This run uses the ASAP7 PDK with modified .lib files. The gates' delay, capacitance and power values were changed, so the results differ from those of the original ASAP7. The other PDK files (.lef, .gds, wire RC) are unchanged.

==> src/rtl/mult_accum_stage.sv <==
// mult_accum_stage
//   Accumulate half of a multiply-accumulate datapath. Takes one unsigned
//   product per input handshake from the combinational multiplier. Sums a
//   block of `len` products into an ACC_W-bit accumulator. Presents the
//   result downstream with a valid/ready handshake.
//
// Ports
//   clk        rising-edge clock
//   rst_n      asynchronous active-low reset
//   clear      synchronous flush; aborts any block in progress
//   in_valid   upstream product valid
//   in_ready   stage can take a product (IDLE/ACCUM)
//   prod       2*n-bit unsigned product
//   len        products per block, sampled on a block's first beat (0 -> 1)
//   out_valid  result valid (HOLD)
//   out_ready  downstream accepts result
//   acc_out    accumulated sum, modulo 2^ACC_W
//   out_count  products summed into acc_out
//   overflow   sticky per block: an add carried out of the accumulator
//
// state | meaning
// IDLE  | waiting for the first beat of a block
// ACCUM | block open, adding beats until len_r products are summed
// HOLD  | result presented, waiting for the downstream handshake
module mult_accum_stage #(
  parameter int n     = 16,
  parameter int ACC_W = 40,
  parameter int CNT_W = 8
) (
  input  logic             clk,
  input  logic             rst_n,
  input  logic             clear,
  input  logic             in_valid,
  output logic             in_ready,
  input  logic [2*n-1:0]   prod,
  input  logic [CNT_W-1:0] len,
  output logic             out_valid,
  input  logic             out_ready,
  output logic [ACC_W-1:0] acc_out,
  output logic [CNT_W-1:0] out_count,
  output logic             overflow
);

  typedef enum logic [1:0] {IDLE, ACCUM, HOLD} state_t;

  state_t           state;
  logic [CNT_W-1:0] len_r;
  logic [CNT_W-1:0] len_eff;
  logic [CNT_W-1:0] cnt_nxt;
  logic [ACC_W-1:0] prod_ext;
  logic [ACC_W:0]   sum_ext;
  logic             beat;

  // The accumulator and beat counter are the output registers themselves.
  // They keep their values through IDLE until the next block starts.
  assign in_ready  = (state != HOLD);
  assign out_valid = (state == HOLD);
  assign beat      = in_valid && in_ready;
  assign prod_ext  = ACC_W'(prod);
  // One extra bit so the carry out of the accumulator is visible.
  assign sum_ext   = {1'b0, acc_out} + {1'b0, prod_ext};
  assign len_eff   = (len == '0) ? CNT_W'(1) : len;
  assign cnt_nxt   = out_count + CNT_W'(1);

  always_ff @(posedge clk or negedge rst_n) begin
    if (!rst_n) begin
      state     <= IDLE;
      acc_out   <= '0;
      out_count <= '0;
      overflow  <= 1'b0;
      len_r     <= '0;
    end else if (clear) begin
      // Any beat offered in this cycle is dropped along with the partial block.
      state     <= IDLE;
      acc_out   <= '0;
      out_count <= '0;
      overflow  <= 1'b0;
    end else begin
      case (state)
        IDLE: begin
          if (beat) begin
            acc_out   <= prod_ext;
            out_count <= CNT_W'(1);
            overflow  <= 1'b0;
            len_r     <= len_eff;
            state     <= (len_eff == CNT_W'(1)) ? HOLD : ACCUM;
          end
        end
        ACCUM: begin
          if (beat) begin
            acc_out   <= sum_ext[ACC_W-1:0];
            out_count <= cnt_nxt;
            overflow  <= overflow | sum_ext[ACC_W];
            if (cnt_nxt == len_r) state <= HOLD;
          end
        end
        HOLD: begin
          if (out_ready) state <= IDLE;
        end
        default: state <= IDLE;
      endcase
    end
  end

endmodule
==> config.mk <==
export PLATFORM = asap7
export DESIGN_NAME = mult_accum_stage
export DESIGN_NICKNAME = d
export VERILOG_FILES = /design/src/rtl/mult_accum_stage.sv
export SDC_FILE = /design/constraint.sdc
export NUM_CORES = 1
export LEC_CHECK = 0
export BUFFER_PORTS_ARGS = -buffer_cell BUFx2_ASAP7_75t_R
export CORE_ASPECT_RATIO = 1.2
export CORE_MARGIN = 1
export CORE_UTILIZATION = 50
export CORNER = TC
export CTS_CLUSTER_DIAMETER = 10
export DETAILED_ROUTE_END_ITERATION = 6
export PLACE_DENSITY_LB_ADDON = 0.08
export SETUP_SLACK_MARGIN = 20.0
export SYNTH_ARGS = -nofsm -noshare
export SYNTH_HDL_FRONTEND = slang
export SYNTH_SLANG_ARGS = --single-unit
export TC_NLDM_LIB_FILES = /design/modified/asap7sc7p5t_AO_RVT_TT_nldm_211120.lib /design/modified/asap7sc7p5t_INVBUF_RVT_TT_nldm_220122.lib /design/modified/asap7sc7p5t_OA_RVT_TT_nldm_211120.lib /design/modified/asap7sc7p5t_SIMPLE_RVT_TT_nldm_211120.lib /design/modified/asap7sc7p5t_SEQ_RVT_TT_nldm_220123.lib
==> constraint.sdc <==
# times in ps, capacitances in fF
create_clock -name clk -period 1215 [get_ports clk]
set_input_delay 182.25 -clock clk [delete_from_list [all_inputs] [get_ports clk]]
set_output_delay 182.25 -clock clk [all_outputs]
set_load 5 [all_outputs]
==> asap7_excerpts/config.mk <==
# From asap7/config.mk (excerpt)
# A value set with ?= is a default, which the design's own settings replace.
export DONT_USE_CELLS          = *x1p*_ASAP7* *xp*_ASAP7*
export DONT_USE_CELLS          += SDF* ICG*
export IO_PLACER_H             ?= M4
export IO_PLACER_V             ?= M5
export PLACE_DENSITY ?= 0.60
export MIN_ROUTING_LAYER       ?= M2
export MIN_CLK_ROUTING_LAYER   ?= M4
export MAX_ROUTING_LAYER       ?= M7
==> asap7_excerpts/tech.lef <==
# From asap7/lef/asap7_tech_1x_201209.lef (excerpt)
LAYER M2
  TYPE ROUTING ;
  DIRECTION HORIZONTAL ;
  WIDTH 0.018 ;
  PITCH 0.045 0.036 ;
END M2
LAYER M3
  TYPE ROUTING ;
  DIRECTION VERTICAL ;
  PITCH 0.036 ;
  WIDTH 0.018 ;
END M3
LAYER M4
  TYPE ROUTING ;
  DIRECTION HORIZONTAL ;
  PITCH 0.048 ;
  WIDTH 0.024 ;
END M4
LAYER M5
  TYPE ROUTING ;
  DIRECTION VERTICAL ;
  PITCH 0.048 ;
  WIDTH 0.024 ;
END M5
LAYER M6
  TYPE ROUTING ;
  DIRECTION HORIZONTAL ;
  PITCH 0.064 ;
  WIDTH 0.032 ;
END M6
LAYER M7
  TYPE ROUTING ;
  DIRECTION VERTICAL ;
  PITCH 0.064 ;
  WIDTH 0.032 ;
  TYPE ROUTING ;
  DIRECTION VERTICAL ;
END M7
# From asap7/lef/asap7sc7p5t_28_R_1x_220121a.lef (excerpt)
SITE asap7sc7p5t
  CLASS CORE ;
  SIZE 0.054 BY 0.270 ;
END asap7sc7p5t
==> asap7_excerpts/setRC.tcl <==
# From asap7/setRC.tcl (excerpt)
# Resistance in kohm and capacitance in fF, per um of wire. Final timing uses extracted values instead.
set_layer_rc -layer M2 -resistance 4.62311E-02 -capacitance 1.84542E-01
set_layer_rc -layer M3 -resistance 3.63251E-02 -capacitance 1.53955E-01
set_layer_rc -layer M4 -resistance 2.03083E-02 -capacitance 1.89434E-01
set_layer_rc -layer M5 -resistance 1.93005E-02 -capacitance 1.71593E-01
set_layer_rc -layer M6 -resistance 1.18619E-02 -capacitance 1.76146E-01
set_layer_rc -layer M7 -resistance 1.25311E-02 -capacitance 1.47030E-01
set_wire_rc -signal -resistance 3.23151E-02 -capacitance 1.73323E-01
set_wire_rc -clock -resistance 5.13971E-02 -capacitance 1.44549E-01
==> asap7_excerpts/modified/cells.lib <==
/* modified .lib (not the original values) */
/* Excerpt of the modified library that the flow read. Cells: for some kinds of gate, the type with
   the most instances after synthesis of the first run. It also covers part of the worst setup path
   after synthesis of the first run. Delay tables are given for some arcs of that path, cut to the
   rows and columns near its slews and loads. Of an arc's conditions, only those that set its delay
   on the path are kept. The other tables are samples, cut to their first index points. All files
   have the units and conditions of the first. Other cells, attributes and tables are omitted. */
/* /design/modified/asap7sc7p5t_AO_RVT_TT_nldm_211120.lib (modified) */
library (asap7sc7p5t_AO_RVT_TT_nldm_211120) {
  delay_model : table_lookup;
  capacitive_load_unit (1,ff);
  leakage_power_unit : "1pW";
  time_unit : "1ps";
  voltage_unit : "1V";
  nom_voltage : 0.7;
  lu_table_template (delay_template_7x7_x1) {
    variable_1 : input_net_transition;
    variable_2 : total_output_net_capacitance;
  }
  cell (AO21x1_ASAP7_75t_R) {
    area : 0.08748;
    leakage_power () {
      value : 86.1464;
    }
    pin (Y) {
      direction : output;
      function : "(A1 * A2) + (B)";
    }
    pin (A1) {
      direction : input;
      capacitance : 0.628308;
    }
    pin (A2) {
      direction : input;
      capacitance : 0.644123;
    }
    pin (B) {
      direction : input;
      capacitance : 0.644933;
    }
  }
  cell (AOI221x1_ASAP7_75t_R) {
    area : 0.20412;
    pin (Y) {
      direction : output;
      function : "(!A1 * !B1 * !C) + (!A1 * !B2 * !C) + (!A2 * !B1 * !C) + (!A2 * !B2 * !C)";
      timing () {
        related_pin : "B2";
        timing_sense : negative_unate;
        timing_type : combinational;
        when : "(A1 * !A2 * B1 * !C)";
        cell_fall (delay_template_7x7_x1) {
          index_1 ("20, 40");
          index_2 ("0.72, 1.44, 2.88");
          values ( \
            "15.4302, 19.5091, 27.4022", \
            "18.9432, 23.5174, 31.9543" \
          );
        }
      }
    }
    pin (A1) {
      direction : input;
      capacitance : 0.996973;
    }
    pin (A2) {
      direction : input;
      capacitance : 0.944072;
    }
    pin (B1) {
      direction : input;
      capacitance : 0.996615;
    }
    pin (B2) {
      direction : input;
      capacitance : 0.950449;
    }
    pin (C) {
      direction : input;
      capacitance : 0.982257;
    }
  }
}
/* /design/modified/asap7sc7p5t_INVBUF_RVT_TT_nldm_220122.lib (modified) */
library (asap7sc7p5t_INVBUF_RVT_TT_nldm_211120) {
  lu_table_template (delay_template_7x7_x1) {
    variable_1 : input_net_transition;
    variable_2 : total_output_net_capacitance;
  }
  cell (BUFx2_ASAP7_75t_R) {
    area : 0.0729;
    leakage_power () {
      value : 165.075;
    }
    pin (Y) {
      direction : output;
      function : "A";
      timing () {
        related_pin : "A";
        timing_sense : positive_unate;
        timing_type : combinational;
        cell_rise (delay_template_7x7_x1) {
          index_1 ("5, 10, 20");
          index_2 ("1.44, 2.88, 5.76");
          values ( \
            "21.7667, 26.0283, 33.7077", \
            "24.0515, 28.2236, 36.0437", \
            "28.2038, 32.404, 40.0496" \
          );
        }
      }
    }
    pin (A) {
      direction : input;
      capacitance : 0.678534;
    }
  }
  cell (INVx1_ASAP7_75t_R) {
    area : 0.04374;
    leakage_power () {
      value : 41.4386;
    }
    pin (Y) {
      direction : output;
      function : "!A";
      timing () {
        related_pin : "A";
        timing_sense : negative_unate;
        timing_type : combinational;
        cell_rise (delay_template_7x7_x1) {
          index_1 ("5, 10, 20");
          index_2 ("0.72, 1.44, 2.88");
          values ( \
            "6.83808, 9.74284, 15.4197", \
            "8.61237, 11.4997, 17.1398", \
            "11.4773, 15.1159, 20.953" \
          );
        }
      }
    }
    pin (A) {
      direction : input;
      capacitance : 0.681921;
    }
  }
}
/* /design/modified/asap7sc7p5t_OA_RVT_TT_nldm_211120.lib (modified) */
library (asap7sc7p5t_OA_RVT_TT_nldm_211120) {
  lu_table_template (delay_template_7x7_x1) {
    variable_1 : input_net_transition;
    variable_2 : total_output_net_capacitance;
  }
  cell (OA211x2_ASAP7_75t_R) {
    area : 0.11664;
    leakage_power () {
      value : 96.6521;
    }
    pin (Y) {
      direction : output;
      function : "(A1 * B * C) + (A2 * B * C)";
      timing () {
        related_pin : "A2";
        timing_sense : positive_unate;
        timing_type : combinational;
        cell_rise (delay_template_7x7_x1) {
          index_1 ("10, 20");
          index_2 ("1.44, 2.88, 5.76");
          values ( \
            "28.0213, 32.3247, 39.498", \
            "31.1902, 35.5259, 42.6915" \
          );
        }
      }
    }
    pin (A1) {
      direction : input;
      capacitance : 0.541782;
    }
    pin (A2) {
      direction : input;
      capacitance : 0.573768;
    }
    pin (B) {
      direction : input;
      capacitance : 0.437131;
    }
    pin (C) {
      direction : input;
      capacitance : 0.448944;
    }
  }
}
/* /design/modified/asap7sc7p5t_SIMPLE_RVT_TT_nldm_211120.lib (modified) */
library (asap7sc7p5t_SIMPLE_RVT_TT_nldm_211120) {
  lu_table_template (delay_template_7x7_x1) {
    variable_1 : input_net_transition;
    variable_2 : total_output_net_capacitance;
  }
  power_lut_template (power_template_7x7_x1) {
    variable_1 : input_transition_time;
    variable_2 : total_output_net_capacitance;
  }
  cell (AND2x2_ASAP7_75t_R) {
    area : 0.08748;
    leakage_power () {
      value : 190.228;
    }
    pin (Y) {
      direction : output;
      function : "(A * B)";
      timing () {
        related_pin : "A";
        timing_sense : positive_unate;
        timing_type : combinational;
        cell_rise (delay_template_7x7_x1) {
          index_1 ("5, 10");
          index_2 ("1.44, 2.88");
          values ( \
            "17.4632, 20.6834", \
            "18.5518, 21.7623" \
          );
        }
      }
      internal_power () {
        related_pin : "B";
        rise_power (power_template_7x7_x1) {
          index_1 ("5, 10");
          index_2 ("1.44, 2.88");
          values ( \
            "0.166342, 0.173873", \
            "0.163129, 0.170577" \
          );
        }
      }
    }
    pin (A) {
      direction : input;
      capacitance : 0.536492;
    }
    pin (B) {
      direction : input;
      capacitance : 0.584217;
    }
  }
  cell (FAx1_ASAP7_75t_R) {
    area : 0.20412;
    pin (CON) {
      direction : output;
      function : "(!A * !B) + (!A * !CI) + (!B * !CI)";
      timing () {
        related_pin : "CI";
        timing_sense : negative_unate;
        timing_type : combinational;
        when : "(!A * B)";
        cell_rise (delay_template_7x7_x1) {
          index_1 ("10, 20");
          index_2 ("2.88, 5.76");
          values ( \
            "35.8158, 57.738", \
            "38.7818, 60.6653" \
          );
        }
      }
    }
    pin (SN) {
      direction : output;
      function : "(A * B * !CI) + (A * !B * CI) + (!A * B * CI) + (!A * !B * !CI)";
    }
    pin (A) {
      direction : input;
      capacitance : 1.95485;
    }
    pin (B) {
      direction : input;
      capacitance : 2.13648;
    }
    pin (CI) {
      direction : input;
      capacitance : 1.59907;
    }
  }
  cell (MAJx2_ASAP7_75t_R) {
    area : 0.13122;
    leakage_power () {
      value : 182.876;
    }
    pin (Y) {
      direction : output;
      function : "(A * B) + (A * C) + (B * C)";
    }
    pin (A) {
      direction : input;
      capacitance : 0.639451;
    }
    pin (B) {
      direction : input;
      capacitance : 1.20665;
    }
    pin (C) {
      direction : input;
      capacitance : 1.02614;
    }
  }
  cell (NAND2x1_ASAP7_75t_R) {
    area : 0.08748;
    leakage_power () {
      value : 105.833;
    }
    pin (Y) {
      direction : output;
      function : "(!A) + (!B)";
      timing () {
        related_pin : "B";
        timing_sense : negative_unate;
        timing_type : combinational;
        cell_fall (delay_template_7x7_x1) {
          index_1 ("5, 10");
          index_2 ("1.44, 2.88");
          values ( \
            "7.4474, 11.0262", \
            "8.83607, 12.3965" \
          );
        }
      }
    }
    pin (A) {
      direction : input;
      capacitance : 1.34665;
    }
    pin (B) {
      direction : input;
      capacitance : 1.34685;
    }
  }
  cell (NOR2x1_ASAP7_75t_R) {
    area : 0.08748;
    leakage_power () {
      value : 104.22;
    }
    pin (Y) {
      direction : output;
      function : "(!A * !B)";
      timing () {
        related_pin : "A";
        timing_sense : negative_unate;
        timing_type : combinational;
        cell_rise (delay_template_7x7_x1) {
          index_1 ("5, 10, 20");
          index_2 ("0.72, 1.44, 2.88");
          values ( \
            "8.35653, 10.8827, 15.8593", \
            "9.71036, 12.2565, 17.2589", \
            "11.8598, 14.693, 19.7223" \
          );
        }
      }
    }
    pin (A) {
      direction : input;
      capacitance : 1.1015;
    }
    pin (B) {
      direction : input;
      capacitance : 1.1189;
    }
  }
  cell (OR2x2_ASAP7_75t_R) {
    area : 0.08748;
    pin (Y) {
      direction : output;
      function : "(A) + (B)";
      timing () {
        related_pin : "B";
        timing_sense : positive_unate;
        timing_type : combinational;
        cell_fall (delay_template_7x7_x1) {
          index_1 ("20, 40");
          index_2 ("1.44, 2.88");
          values ( \
            "22.677, 25.5193", \
            "27.6109, 30.4958" \
          );
        }
      }
    }
    pin (A) {
      direction : input;
      capacitance : 0.552322;
    }
    pin (B) {
      direction : input;
      capacitance : 0.567633;
    }
  }
  cell (OR3x1_ASAP7_75t_R) {
    area : 0.08748;
    leakage_power () {
      value : 66.187;
    }
    pin (Y) {
      direction : output;
      function : "(A) + (B) + (C)";
      timing () {
        related_pin : "B";
        timing_sense : positive_unate;
        timing_type : combinational;
        cell_rise (delay_template_7x7_x1) {
          index_1 ("10, 20");
          index_2 ("2.88, 5.76");
          values ( \
            "20.3123, 29.8095", \
            "22.8591, 32.3815" \
          );
        }
      }
    }
    pin (A) {
      direction : input;
      capacitance : 0.644745;
    }
    pin (B) {
      direction : input;
      capacitance : 0.602838;
    }
    pin (C) {
      direction : input;
      capacitance : 0.603149;
    }
  }
  cell (TIEHIx1_ASAP7_75t_R) {
    area : 0.04374;
    leakage_power () {
      value : 1.06974;
    }
    pin (H) {
      direction : output;
      function : "1";
    }
  }
  cell (XNOR2x2_ASAP7_75t_R) {
    area : 0.16038;
    leakage_power () {
      value : 208.153;
    }
    pin (Y) {
      direction : output;
      function : "(A * B) + (!A * !B)";
      timing () {
        related_pin : "A";
        timing_sense : positive_unate;
        timing_type : combinational;
        when : "B";
        cell_rise (delay_template_7x7_x1) {
          index_1 ("5, 10");
          index_2 ("1.44, 2.88");
          values ( \
            "16.3112, 19.0639", \
            "17.1712, 19.9236" \
          );
        }
      }
      internal_power () {
        related_pin : "B";
        when : "!A";
        rise_power (power_template_7x7_x1) {
          index_1 ("5, 10, 20");
          index_2 ("1.44, 2.88, 5.76");
          values ( \
            "0.298712, 0.303493, 0.308191", \
            "0.296297, 0.300879, 0.305406", \
            "0.29274, 0.297323, 0.302107" \
          );
        }
      }
    }
    pin (A) {
      direction : input;
      capacitance : 1.16719;
    }
    pin (B) {
      direction : input;
      capacitance : 1.12842;
    }
  }
}
/* /design/modified/asap7sc7p5t_SEQ_RVT_TT_nldm_220123.lib (modified) */
library (asap7sc7p5t_SEQ_RVT_TT_nldm_220123) {
  lu_table_template (delay_template_7x7) {
    variable_1 : input_net_transition;
    variable_2 : total_output_net_capacitance;
  }
  power_lut_template (passive_power_template_7x1) {
    variable_1 : input_transition_time;
  }
  cell (DFFASRHQNx1_ASAP7_75t_R) {
    area : 0.37908;
    leakage_power () {
      value : 262.585;
    }
    pin (QN) {
      direction : output;
      function : "IQN";
      timing () {
        related_pin : "CLK";
        timing_sense : non_unate;
        timing_type : rising_edge;
        cell_rise (delay_template_7x7) {
          index_1 ("5, 10");
          index_2 ("0.72, 1.44");
          values ( \
            "38.4645, 42.3544", \
            "39.758, 43.6467" \
          );
        }
      }
    }
    pin (CLK) {
      direction : input;
      capacitance : 0.629543;
      internal_power () {
        when : "(!D * !RESETN * !SETN * !QN)";
        rise_power (passive_power_template_7x1) {
          index_1 ("5, 10, 20");
          values ( \
            "0.224292, 0.221851, 0.217752" \
          );
        }
      }
    }
    pin (D) {
      direction : input;
      capacitance : 0.763883;
    }
    pin (RESETN) {
      direction : input;
      capacitance : 1.00611;
    }
    pin (SETN) {
      direction : input;
      capacitance : 1.46805;
    }
    ff (IQN,IQNN) {
      clear : "!SETN";
      clocked_on : "CLK";
      next_state : "!D";
      preset : "!RESETN";
    }
  }
}
The following results are with the modified .lib, not the original.
== Yosys cells after proc, flatten, opt, wreduce, memory -nomap -nowiden ==
Cells that the tools add are included.

* Register bits after elaboration: 59
* Latch bits: 0
* Memory bits (writable): 0
* Bits in read-only memories: 0
* Input bits: 45
* Output and inout bits: 51
* Logic and storage cells: 45
* Memories kept: 0

* Add/subtract/negate cells: 2
* Multipliers: 0
* Divide/modulo/power cells: 0
* Order comparisons: 0
* Equal/unequal tests: 9
* Shifts and indexed selects: 0
* Mux-type cells: 20
* Bitwise operators: 2
* Reductions and logical operators: 7

{| class="wikitable"
|+ Operators by type and width
! cell !! number
|-
| $mux W40 || 3
|-
| $pmux W40 S2 || 1
|-
| $add A40 B32 Y41 || 1
|-
| $mux W8 || 4
|-
| $pmux W8 S2 || 1
|-
| $mux W2 || 6
|-
| $ne A3 B3 Y1 const B || 3
|-
| $add A8 B1 Y8 const B || 1
|-
| $eq A8 B1 Y1 const B || 1
|-
| $eq A8 B8 Y1 || 1
|-
| $logic_not A8 Y1 || 1
|-
| $pmux W2 S3 || 1
|-
| $reduce_and A3 Y1 || 2
|-
| $reduce_and A4 Y1 || 1
|-
| $mux W1 || 3
|-
| $ne A3 B2 Y1 const B || 1
|-
| $reduce_bool A3 Y1 || 1
|-
| $eq A2 B1 Y1 const B || 1
|-
| $eq A2 B2 Y1 const B || 1
|-
| $logic_not A2 Y1 || 1
|-
| $ne A2 B2 Y1 const B || 1
|-
| $pmux W1 S2 || 1
|-
| $logic_and A1 B1 Y1 || 1
|-
| $not A1 Y1 || 1
|-
| $or A1 B1 Y1 || 1
|}

== Depth between registers and ports, before layout ==
Gate-level depths: netlist of the first run.

* Word-level depth: 7
* Depth in mapped cells: 12
* Mapped depth without buffers: 12

== Least setup slack after synthesis of the first run ==
Ideal clock, no wire load.

* Path type: in2reg
* From: input prod[0]
* To: register overflow
* Setup time: 17.3 ps
* Data arrival time: 496.0 ps
* Required time: 1197.7 ps
* Slack: 701.7 ps
* Cell stages on the path: 11
* Path buffers: 0
* Cells stage by stage: NAND2x1 -> FAx1 -> MAJx2 -> OA211x2 -> OR3x1 -> AOI221x1 -> OA211x2 -> OA211x2 -> OR2x2 -> OR4x1 -> AOI21x1

* Cells in the longest elaborated chain, start to end: 5

{| class="wikitable"
|+ RTL lines
! item !! line !! source
|-
| from (decl) || 35 || <nowiki>input logic [2*n-1:0] prod,</nowiki>
|-
| $add A40 B32 Y41 || 61 || <nowiki>assign sum_ext = {1'b0, acc_out} + {1'b0, prod_ext};</nowiki>
|-
| $or A1 B1 Y1 || 93 || <nowiki>overflow <= overflow | sum_ext[ACC_W];</nowiki>
|-
| $mux W1 || 90 || <nowiki>if (beat) begin</nowiki>
|-
| $pmux W1 S2 || 79 || <nowiki>case (state)</nowiki>
|-
| $mux W1 || 72 || <nowiki>end else if (clear) begin</nowiki>
|-
| to (signal assigned) || 93 ||
|-
| to (decl) || 41 || <nowiki>output logic overflow</nowiki>
|}

No other way between the ends. The select of a mux whose other input is x is not followed.
A chain may end at the register's enable or synchronous reset.

== Worst setup path in the final report of the first run ==
Same ends and word-level chain as after synthesis.

== The excerpt's cells in the synthesized netlist of the first run ==
{| class="wikitable"
|+ Instances and area
! library cell !! number !! total area (um2)
|-
| XNOR2x2 || 75 || 12.028
|-
| AND2x2 || 74 || 6.474
|-
| INVx1 || 74 || 3.237
|-
| DFFASRHQNx1 || 59 || 22.366
|-
| NAND2x1 || 48 || 4.199
|-
| AO21x1 || 44 || 3.849
|-
| OR3x1 || 33 || 2.887
|-
| OA211x2 || 24 || 2.799
|-
| BUFx2 || 17 || 1.239
|-
| OR2x2 || 15 || 1.312
|-
| NOR2x1 || 14 || 1.225
|-
| MAJx2 || 10 || 1.312
|-
| AOI221x1 || 2 || 0.408
|-
| FAx1 || 1 || 0.204
|-
| TIEHIx1 || 1 || 0.044
|-
| types not in the excerpt (25) || 182 || 21.578
|-
| all cells || 673 || 85.162
|}

== Cell delays on the worst setup path before layout of the first run ==
Ideal clock, no wire load.

* Path type: in2reg
* Input arrival: 182.2 ps

{| class="wikitable"
|+ Arcs
! library cell !! arc !! edge in and out !! input transition (ps) !! fanout !! output load (fF) !! arc delay (ps) !! output arrival (ps)
|-
| NAND2x1 || B -> Y || rise -> fall || 0.0 || 1 || 1.60 || 6.5 || 188.7
|-
| FAx1 || CI -> CON || fall -> rise || 17.5 || 5 || 4.26 || 48.5 || 237.2
|-
| MAJx2 || C -> Y || rise -> rise || 89.1 || 3 || 1.80 || 37.9 || 275.1
|-
| OA211x2 || A2 -> Y || rise -> rise || 14.9 || 1 || 0.59 || 27.0 || 302.1
|-
| OR3x1 || B -> Y || rise -> rise || 11.2 || 4 || 3.25 || 21.8 || 323.9
|-
| AOI221x1 || B2 -> Y || rise -> fall || 26.1 || 2 || 1.54 || 21.3 || 345.2
|-
| OA211x2 || A1 -> Y || fall -> fall || 31.6 || 2 || 1.58 || 40.0 || 385.3
|-
| OA211x2 || A2 -> Y || fall -> fall || 16.7 || 4 || 3.52 || 41.8 || 427.1
|-
| OR2x2 || B -> Y || fall -> fall || 23.5 || 2 || 1.62 || 23.9 || 451.0
|-
| OR4x1 || D -> Y || fall -> fall || 10.1 || 1 || 1.09 || 33.0 || 484.0
|-
| AOI21x1 || A2 -> Y || fall -> rise || 14.0 || 1 || 0.76 || 12.0 || 496.0
|}

* Data arrival time: 496.0 ps
* Required time: 1197.7 ps
* Slack: 701.7 ps

The following results are with the modified .lib, not the original.
==> results of run 1 <==
power groups by stage:
stage          registers [mW]  clock network (mW)  logic, mW
6_report               0.0468              0.0501     0.0926
5_1_grt                0.0473              0.0525     0.0966
4_1_cts                0.0468              0.0503     0.0925
3_5_place_dp           0.0480                   0     0.0921
3_3_place_gp           0.0478                   0     0.0915
2_1_floorplan          0.0470                   0     0.0750
synth_stat cells (2+ instances only):
cell and instances:
AND2x2 74, AND3x1 30, AND4x1 7, AO21x1 44, AO21x2 3, AO221x1 10, AO22x1 34, AO31x2 2
AO32x1 16, AOI211x1 9, AOI21x1 9, AOI221x1 2, BUFx2 17, DFFASRHQNx1 59, INVx1 74, INVx2 8
MAJx2 10, NAND2x1 48, NAND3x1 2, NOR2x1 14, OA211x2 24, OA21x2 19, OA31x2 2, OAI21x1 11
OAI22x1 2, OR2x2 15, OR3x1 33, OR4x1 8, XNOR2x2 75, XOR2x2 2
metrics by stage:
stage          instances  total power [mW]  setup slack (ps)  hold slack, ps   util
3_3_place_gp         914             0.139               656            46.7  0.579
2_1_floorplan        731             0.122               702            44.9      -
5_1_grt              930             0.196               732            46.5  0.589
3_5_place_dp         914             0.140               649            46.7  0.579
6_report             930             0.189               735            44.6  0.589
4_1_cts              930             0.190               740            44.9  0.589
layer usage:
layer,global-route usage,wire length [um],up-vias
M1,-,-,2596
M2,0.222,705,3791
M3,0.227,1020,339
M4,0.0211,154,78
M5,0.0385,81,0
M6,0,0,0
M7,0,0,-
critical path, stage by stage:
cell and delay (ps):
BUFx2 25, NAND2x1 13, FAx1 53, MAJx2 40, OA211x2 28, OR3x1 24, AOI221x1 26, OA211x2 44
OA211x2 43, OR2x2 25, OR4x1 34, AOI21x1 13
cell families after synthesis:
family	Yosys count
xor gates and xnor gates	77
and+or+nand+nor	233
AOI/OAI and AO/OA	192
buffers and inverters	100
adders and majority gates	11
other	1
DFF	59
layout make-up:
class	count	area (um2)
tie cells	59	2.58
inverters	83	3.79
clock buffers	9	0.919
multi-input cells	513	57.7
repair buffers	96	7.03
fillers	953	68.6
well taps	104	3.03
flip-flops and latches	59	22.4
clock inverters	7	0.744
state kept, by name, indices dropped and copies added (netlist names):
register	cells
acc_out	40
len_r	8
out_count	8
overflow	1
state	2
final timing paths:
path,endpoint,slack [ps],cells after the start
max,overflow,735,12
max reg2reg,overflow,775,12
min reg2reg,overflow,45,1
max in group asynchronous,acc_out[10],945,2
min,overflow,45,1
min in group asynchronous,acc_out[35],111,1
==> metrics.txt, run 1 <==
Worst setup EP type=flip-flop; Power per Cell Area=1930 mW/mm2; post-DR vias/cell=between 7 and 8; Reg clk slew, reported paths=36 ps; CTS Buf Count=9; Crit Path Class=input port to flip-flop; Vias=6804; CP arrival=552 ps; core area=167 um2; switching power=around 0.097 mW; CP Launch Point=prod[0]; vias in the first global route=approximately 6500; H-tree levels=3; most common cell after layout, fill and taps aside=BUFx2; RSZ-0062 raised after global routing=no; final instance area=98.2 um2; Yosys cell types=40; final wirelength=1960 um; combinational share of power=0.489; largest net degree at the start of global routing=43; TritonCTS clock tree=built; worst ir drop on vdd=0.567 mV; CP Launch Type=input port; # Post-CTS Setup Buffers=0; n_diodes=0; FF-to-FF Start=acc_out[0]; post-DP HPWL=1470 um; #FFs+latches synth=a little under 60; Initial Utilization=0.511; Avg Cell Area, Syn=0.127 um2; post-synthesis xor/xnor area fraction=0.145; Slew @ Worst Pin=between 200 and 300 ps; die height=between 15 and 20 um; clock root buffer=BUFx4; fmax=around 2.1 GHz; Total GRT Usage=0.105; hold-fix buffer count after cts=0; complex-gate fraction of the synthesized area=0.271; required time of the worst setup path=1287 ps; endpoints failing hold=0; top cell type's share of synthesized area=0.263; Sw Share=0.514; clock tree buffer depth=2; Routed WL per cell=between 2 and 2.5 um; CP max FO=5; Iter 0 DRT Violations=approximately 130; GP Congestion=0.578; Worst Hold Launch=overflow; final setup vio count=0; IO Count=96; CTS resizes=0; Final Cycle Share=0.395; site row count=52; count of final max-slew check failures=0; Tmin final=480 ps; ys async rst share=1.00; buffers added on ports=95; Max-cap violations=0; status=finished, final reports clean; Adder-Cell Fraction of Synth Area=0.0178; Die Footprint=227 um2; final clock skew=6.79 ps; post-synth top area cell=DFFASRHQNx1; area share of and/or/nand/nor cells after synthesis=0.244; First-pass DRT Iterations=4; final net count=867; worst hold path type=flip-flop to flip-flop; Clock Latency Late Sink=around 90 ps; Syn Std Cell Area=85.2 um2; slew margin rel.=0.152; commonest cells after routing, fill and taps aside=94 x BUFx2, 75 x XNOR2x2, 74 x INVx1, 74 x AND2x2; Clock Sinks=59; P&R area growth vs syn=15.3%; Ys Warns=1; Pleak=69.3 nW; Primary FF master, synth=DFFASRHQNx1; post-synthesis cell count=673; Area contributors post-synth=DFFASRHQNx1 26%, XNOR2x2 14%, AND2x2 7.6%; fraction of layout instances using a drive strength above 1=0.425; # DRC=0; remaining antenna violation count=0; placed instance area=96.5 um2; setup TNS=0 ps; Pint=0.0920 mW; DIE WIDTH=13.9 um; Clock power frac=0.264; largest family of logic cells by synthesized area=compound AO/OA/AOI/OAI gates; GR Overflow Total=0; global-route wire length before repair=between 3000 and 4000 um; Reg power frac=0.247; Seq/Total Area, Yosys=0.263
Note: power is estimated with default switching activity, not from simulation.
==> run 2, diff against run 1 <==
==> constraint.sdc (replaced) <==
# times in ps, capacitances in fF
create_clock -name clk -period 430 [get_ports clk]
set_input_delay 64.5 -clock clk [delete_from_list [all_inputs] [get_ports clk]]
set_output_delay 64.5 -clock clk [all_outputs]
set_load 5 [all_outputs]
The following results are with the modified .lib, not the original.
==> metrics.txt, run 2 (synthesis gave the netlist of run 1 again) <==
total power draw=0.542 mW (was 0.189 mW); fraction of layout instances using a drive strength above 1=0.436 (was 0.425); Max-cap violations=0 (unchanged); final setup vio count=0 (unchanged); post-DP HPWL=1510 um (was 1470 um); Reg with most FFs=acc_out (unchanged); Filler Cells Inserted=952 (was 953); TritonCTS clock tree=built (unchanged); leading registers by flop count=acc_out: 40 flops, len_r: 8 flops, out_count: 8 flops (unchanged); CP Capture Point=overflow (unchanged); CP Launch Type=flip-flop (was input port); Initial Utilization=0.511 (unchanged); critical path depth=12 (unchanged); site row count=52 (unchanged); die height=16.3 um (unchanged); worst ir drop on vdd=1.51 mV (was 0.567 mV); most common cell after layout, fill and taps aside=BUFx2 (unchanged); CTS Buf Count=9 (unchanged); Pleak=71.5 nW (was 69.3 nW); CP Launch Point=acc_out[0] (was prod[0]); crit-path cells=INVx3, NAND2x1, FAx1, MAJx2, OA211x2, OR3x1, AOI221x1, OA211x2, OA211x2, OR2x2, OR4x1, AOI21x1 (was BUFx2, NAND2x1, FAx1, MAJx2, OA211x2, OR3x1, AOI221x1, OA211x2, OA211x2, OR2x2, OR4x1, AOI21x1); WP buf/inv=1 (unchanged); Die Footprint=227 um2 (unchanged); final net count=882 (was 867); CP top delay family=compound AO/OA/AOI/OAI gates (unchanged); slew margin rel.=0.464 (was 0.152); First-pass DRT Iterations=4 (unchanged); RSZ-0062 raised after global routing=yes (was no); RR Endpoint=overflow (unchanged); Worst path most repeated cell=OA211x2 (unchanged); worst hold path type=input port to asynchronous set/reset pin (was flip-flop to flip-flop); fmax=approximately 2.5 GHz; core area=167 um2 (unchanged); IO Count=96 (unchanged); GP Congestion=0.587 (was 0.578); CP arrival=476 ps (was 552 ps); P&R area growth vs syn=17.1% (was 15.3%); final instance area=99.7 um2 (was 98.2 um2); Clock Latency Late Sink=90 ps (about the same); n_diodes=0 (unchanged); Slew @ Worst Pin=171 ps (was 271 ps); clock tree buffer depth=2 (unchanged); CP max FO=4 (was 5); flop-to-flop setup slack=27 ps (was 775 ps); H-tree levels=3 (unchanged); Reg clk slew, reported paths=36 ps (about the same); Routed WL per cell=2.08 um (was 2.11 um); Tmin final=roughly 400 ps; clock root buffer=BUFx4 (unchanged); Crit Path Class=flip-flop to flip-flop (was input port to flip-flop); endpoints failing hold=0 (unchanged); final clock skew=7.48 ps (was 6.79 ps); global-route wire length before repair=3110 um (was 3080 um); final wirelength=1970 um (was 1960 um); count of final max-slew check failures=0 (unchanged); status=finished, final reports clean (unchanged); largest net degree at the start of global routing=43 (unchanged); GR Overflow Total=0 (unchanged); Total GRT Usage=0.105 (about the same); Worst setup EP type=flip-flop (unchanged); vias in the first global route=6602 (was 6456); Final Cycle Share=0.937; remaining antenna violation count=0 (unchanged); # DRC=0 (unchanged); CP max stage delay=59 ps (was 53 ps); placed instance area=97.3 um2 (was 96.5 um2); Slowest-stage cell, CP=DFFASRHQNx1 (was FAx1); commonest cells after routing, fill and taps aside=100 x BUFx2, 75 x XNOR2x2, 74 x AND2x2 (was 94 x BUFx2, 75 x XNOR2x2, 74 x INVx1, 74 x AND2x2); post-DR vias/cell=7.32 (about the same); Power per Cell Area=5430 mW/mm2 (was 1930 mW/mm2); Clock Sinks=59 (unchanged); Iter 0 DRT Violations=183 (was 133); Vias=6922 (was 6804); setup TNS=0 ps (unchanged); DIE WIDTH=13.9 um (unchanged); R2R cell count=12 (unchanged); max reg flops=40 (unchanged); required time of the worst setup path=503 ps (was 1287 ps); FF-to-FF Start=acc_out[0] (unchanged); buffers added on ports=95 (unchanged)
==> run 2: worst min-delay path by stage <==
stage               startpoint  slack (ps)     endpoint  depth (start not counted)
finish                   rst_n          10  acc_out[35]                          1
global route            len[4]           5     len_r[4]                          3
CTS                     len[4]           7     len_r[4]                          3
detailed placement    overflow          47     overflow                          1
global placement      overflow          47     overflow                          1
floorplan             overflow          45     overflow                          1
==> run 2: through the flow <==
stage | std cells | hold slack (ps) | setup slack (ps) | util
finish | 945 | 10.3 | 27.2 | 0.598
global route | 945 | 5.04 | 14.7 | 0.598
CTS | 945 | 7.22 | 28.5 | 0.598
detailed placement | 922 | 47.2 | -19.5 | 0.583
global placement | 922 | 46.7 | -12.6 | 0.583
floorplan | 731 | 44.9 | 20.6 | -
==> run 2: worst reg2reg max path, delay by kind of cell (launching register included) <==
kind | cells | stage delay [ps]
compound gates | 5 | 152
flops | 1 | 59
fa+ha+maj | 2 | 66
simple gates | 4 | 95
buf+inv | 1 | 15
==> run 2: what timing repair did <==
item                                   in CTS  in global routing
setup endpoints to repair                   4                  1
endpoints found under the hold margin       6                  0
setup buffers                               1                  0
hold buffers                                6                  0
resized for setup                           0                  0
pin swaps                                   1                  0
==> run 2: layout make-up <==
cell class,count,area (um2),area share
Timing Repair Buffer,111,8.31,0.0833
Sequential cell,59,22.4,0.224
Inverter,83,3.82,0.0383
Tap cell,104,3.03,0.0304
Multi-Input combinational cell,513,57.7,0.579
Clock inverter,6,0.875,0.00877
Clock buffer,10,1.04,0.0104
Tie cell,59,2.58,0.0259
==> run 2: layer usage <==
| layer | vias up | global-route usage | wire length, um |
|---|---|---|---|
| M1 | 2626 | - | - |
| M2 | 3856 | 0.225 | 727 |
| M3 | 376 | 0.232 | 1030 |
| M4 | 64 | 0.0201 | 147 |
| M5 | 0 | 0.0329 | 68 |
| M6 | 0 | 0 | 0 |
| M7 | - | 0 | 0 |
==> run 2: power by group <==
group	total (mW)	switching (mW)	internal, mW
clock network	0.143	0.0936	0.0494
registers	0.132	0.0239	0.108
logic	0.266	0.157	0.109
==> run 3, diff against run 2 <==
--- a/config.mk
+++ b/config.mk
@@ -8,7 +8,7 @@
 export BUFFER_PORTS_ARGS = -buffer_cell BUFx2_ASAP7_75t_R
 export CORE_ASPECT_RATIO = 1.2
 export CORE_MARGIN = 1
-export CORE_UTILIZATION = 50
+export CORE_UTILIZATION = 40
 export CORNER = TC
 export CTS_CLUSTER_DIAMETER = 10
 export DETAILED_ROUTE_END_ITERATION = 6
The following results are with the modified .lib, not the original.
==> metrics.txt, run 3 (synthesis gave the netlist of run 1 again) <==
largest net degree at the start of global routing=43 (unchanged); FF+latch area=22.4 um2 (unchanged); Clock Latency Late Sink=91 ps (was 90 ps); DIE WIDTH=15.3 um (was 13.9 um); Max-cap violations=0 (unchanged); fmax=2.54 GHz (was 2.48 GHz); Power per Cell Area=5350 mW/mm2 (was 5430 mW/mm2); die height=18.0 um (was 16.3 um); Final Util=0.482 (was 0.598); n_diodes=0 (unchanged); site row count=58 (was 52); Pleak=72.1 nW (was 71.5 nW); core area=208 um2 (was 167 um2); Slew @ Worst Pin=182 ps (was 171 ps); RSZ-0062 raised after global routing=no (was yes); fraction of layout instances using a drive strength above 1=0.440 (was 0.436); CP top delay family=compound AO/OA/AOI/OAI gates (unchanged); Reg clk slew, reported paths=36 ps (about the same); clock root buffer=BUFx4 (unchanged); CP Launch Type=flip-flop (unchanged); Worst setup EP type=flip-flop (unchanged); crit-path cells=INVx3, NAND2x1, FAx1, MAJx2, OA211x2, OR3x2, AOI221x1, OA211x2, OA211x2, OR2x2, OR4x1, AOI21x1 (was INVx3, NAND2x1, FAx1, MAJx2, OA211x2, OR3x1, AOI221x1, OA211x2, OA211x2, OR2x2, OR4x1, AOI21x1); Die Footprint=275 um2 (was 227 um2); TritonCTS clock tree=built (unchanged); setup TNS=0 ps (unchanged); CP arrival=469 ps (was 476 ps); combinational share of power=0.501 (was 0.492); remaining antenna violation count=0 (unchanged); # DRC=0 (unchanged); Clock Sinks=59 (unchanged); Total GRT Usage=0.0928 (was 0.105); Slowest-stage cell, CP=DFFASRHQNx1 (unchanged); final net count=885 (was 882); Reg power frac=0.246 (was 0.244); buffers added on ports=95 (unchanged); post-DP HPWL=1570 um (was 1510 um); flop-to-flop setup slack=36 ps (was 27 ps); Final Cycle Share=0.917 (was 0.937); WP buf/inv=1 (unchanged); Routed WL per cell=2.18 um (was 2.08 um); IO Count=96 (unchanged); switching power=0.274 mW (was 0.275 mW); max reg flops=40 (unchanged); Initial Utilization=0.409 (was 0.511); final clock skew=8.99 ps (was 7.48 ps); CTS Buf Count=9 (unchanged); Clock power frac=0.253 (was 0.264); endpoints failing hold=0 (unchanged); total power draw=0.537 mW (was 0.542 mW); commonest cells after routing, fill and taps aside=101 x BUFx2, 75 x XNOR2x2, 74 x AND2x2 (was 100 x BUFx2, 75 x XNOR2x2, 74 x AND2x2); count of final max-slew check failures=0 (unchanged); Iter 0 DRT Violations=98 (was 183); final setup vio count=0 (unchanged); post-DR vias/cell=7.20 (was 7.32); H-tree levels=3 (unchanged); P&R area growth vs syn=17.8% (was 17.1%); Multi-input gate area=57.7 um2 (about the same); worst ir drop on vdd=1.45 mV (was 1.51 mV); GP Congestion=0.593 (was 0.587); global-route wire length before repair=3290 um (was 3110 um); vias in the first global route=6663 (was 6602); slew margin rel.=0.431 (was 0.464); Vias=6914 (was 6922); Crit Path Class=flip-flop to flip-flop (unchanged); First-pass DRT Iterations=3 (was 4); worst hold path type=input port to flip-flop (was input port to asynchronous set/reset pin); Sw Share=0.510 (was 0.507); required time of the worst setup path=504 ps (was 503 ps); Reg with most FFs=acc_out (unchanged); CP max stage delay=57 ps (was 59 ps); most common cell after layout, fill and taps aside=BUFx2 (unchanged); GR Overflow Total=0 (unchanged); leading registers by flop count=acc_out: 40 flops, len_r: 8 flops, out_count: 8 flops (unchanged); Tmin final=394 ps (was 403 ps); Pint=0.263 mW (was 0.267 mW); status=finished, final reports clean (unchanged); Worst path most repeated cell=OA211x2 (unchanged); CP max FO=4 (unchanged); clock tree buffer depth=2 (unchanged); Filler Cells Inserted=1191 (was 952); final wirelength=2090 um (was 1970 um)
==> run 3: worst paths after layout <==
check,start,end,cells after the start
max reg2reg,acc_out[0],overflow,12
max in group asynchronous,rst_n,acc_out[18],3
min reg2reg,overflow,overflow,1
max,acc_out[0],overflow,12
min,len[4],len_r[4],3
min in group asynchronous,rst_n,acc_out[29],2
==> run 3: stage by stage <==
step / cell area, um2 / hold WS [ps] / setup slack (ps) / cells
2_1_floorplan: 87.7 / 44.9 / 20.6 / 731
3_3_place_gp: 97.8 / 46.6 / -13.3 / 934
3_5_place_dp: 97.8 / 48.2 / -18.7 / 934
4_1_cts: 100 / 0.139 / 27.5 / 957
5_1_grt: 100 / 8.10 / 25.7 / 960
6_report: 100 / 14.9 / 35.6 / 960
==> run 3: layer usage <==
metal / wire length, um / global-route usage
M5: 50 / 0.0205
M3: 1100 / 0.202
M4: 119 / 0.0211
M6: 0 / 0
M7: 0 / 0
M2: 824 / 0.206
==> run 3: worst min-delay path, stage by stage <==
cell	delay, ps
BUFx2	22
AND3x1	15
AO21x1	17
==> run 3: layout make-up <==
cell class / instances / area share
Clock buffer: 9 / 0.00916
Multi-Input combinational cell: 513 / 0.576
Clock inverter: 7 / 0.00814
Inverter: 83 / 0.0381
Tap cell: 116 / 0.0337
Timing Repair Buffer: 114 / 0.0865
Tie cell: 59 / 0.0257
Sequential cell: 59 / 0.223
==> run 3: power groups by stage <==
stage               clock network [mW]  registers (mW)  logic [mW]
floorplan                            0           0.133       0.212
global placement                     0           0.135       0.264
detailed placement                   0           0.135       0.266
CTS                              0.137           0.132       0.268
global route                     0.143           0.134       0.281
finish                           0.136           0.132       0.269
==> run 3: repair_timing <==
| action | 4_1_cts | 5_1_grt |
|---|---|---|
| setup buffers | 1 | 2 |
| cloned | 0 | 0 |
| resized for setup | 0 | 1 |
| pin swaps | 1 | 3 |
| hold buffers | 6 | 1 |
| hold endpoints to repair | 11 | 1 |
| setup endpoints to repair | 6 | 1 |
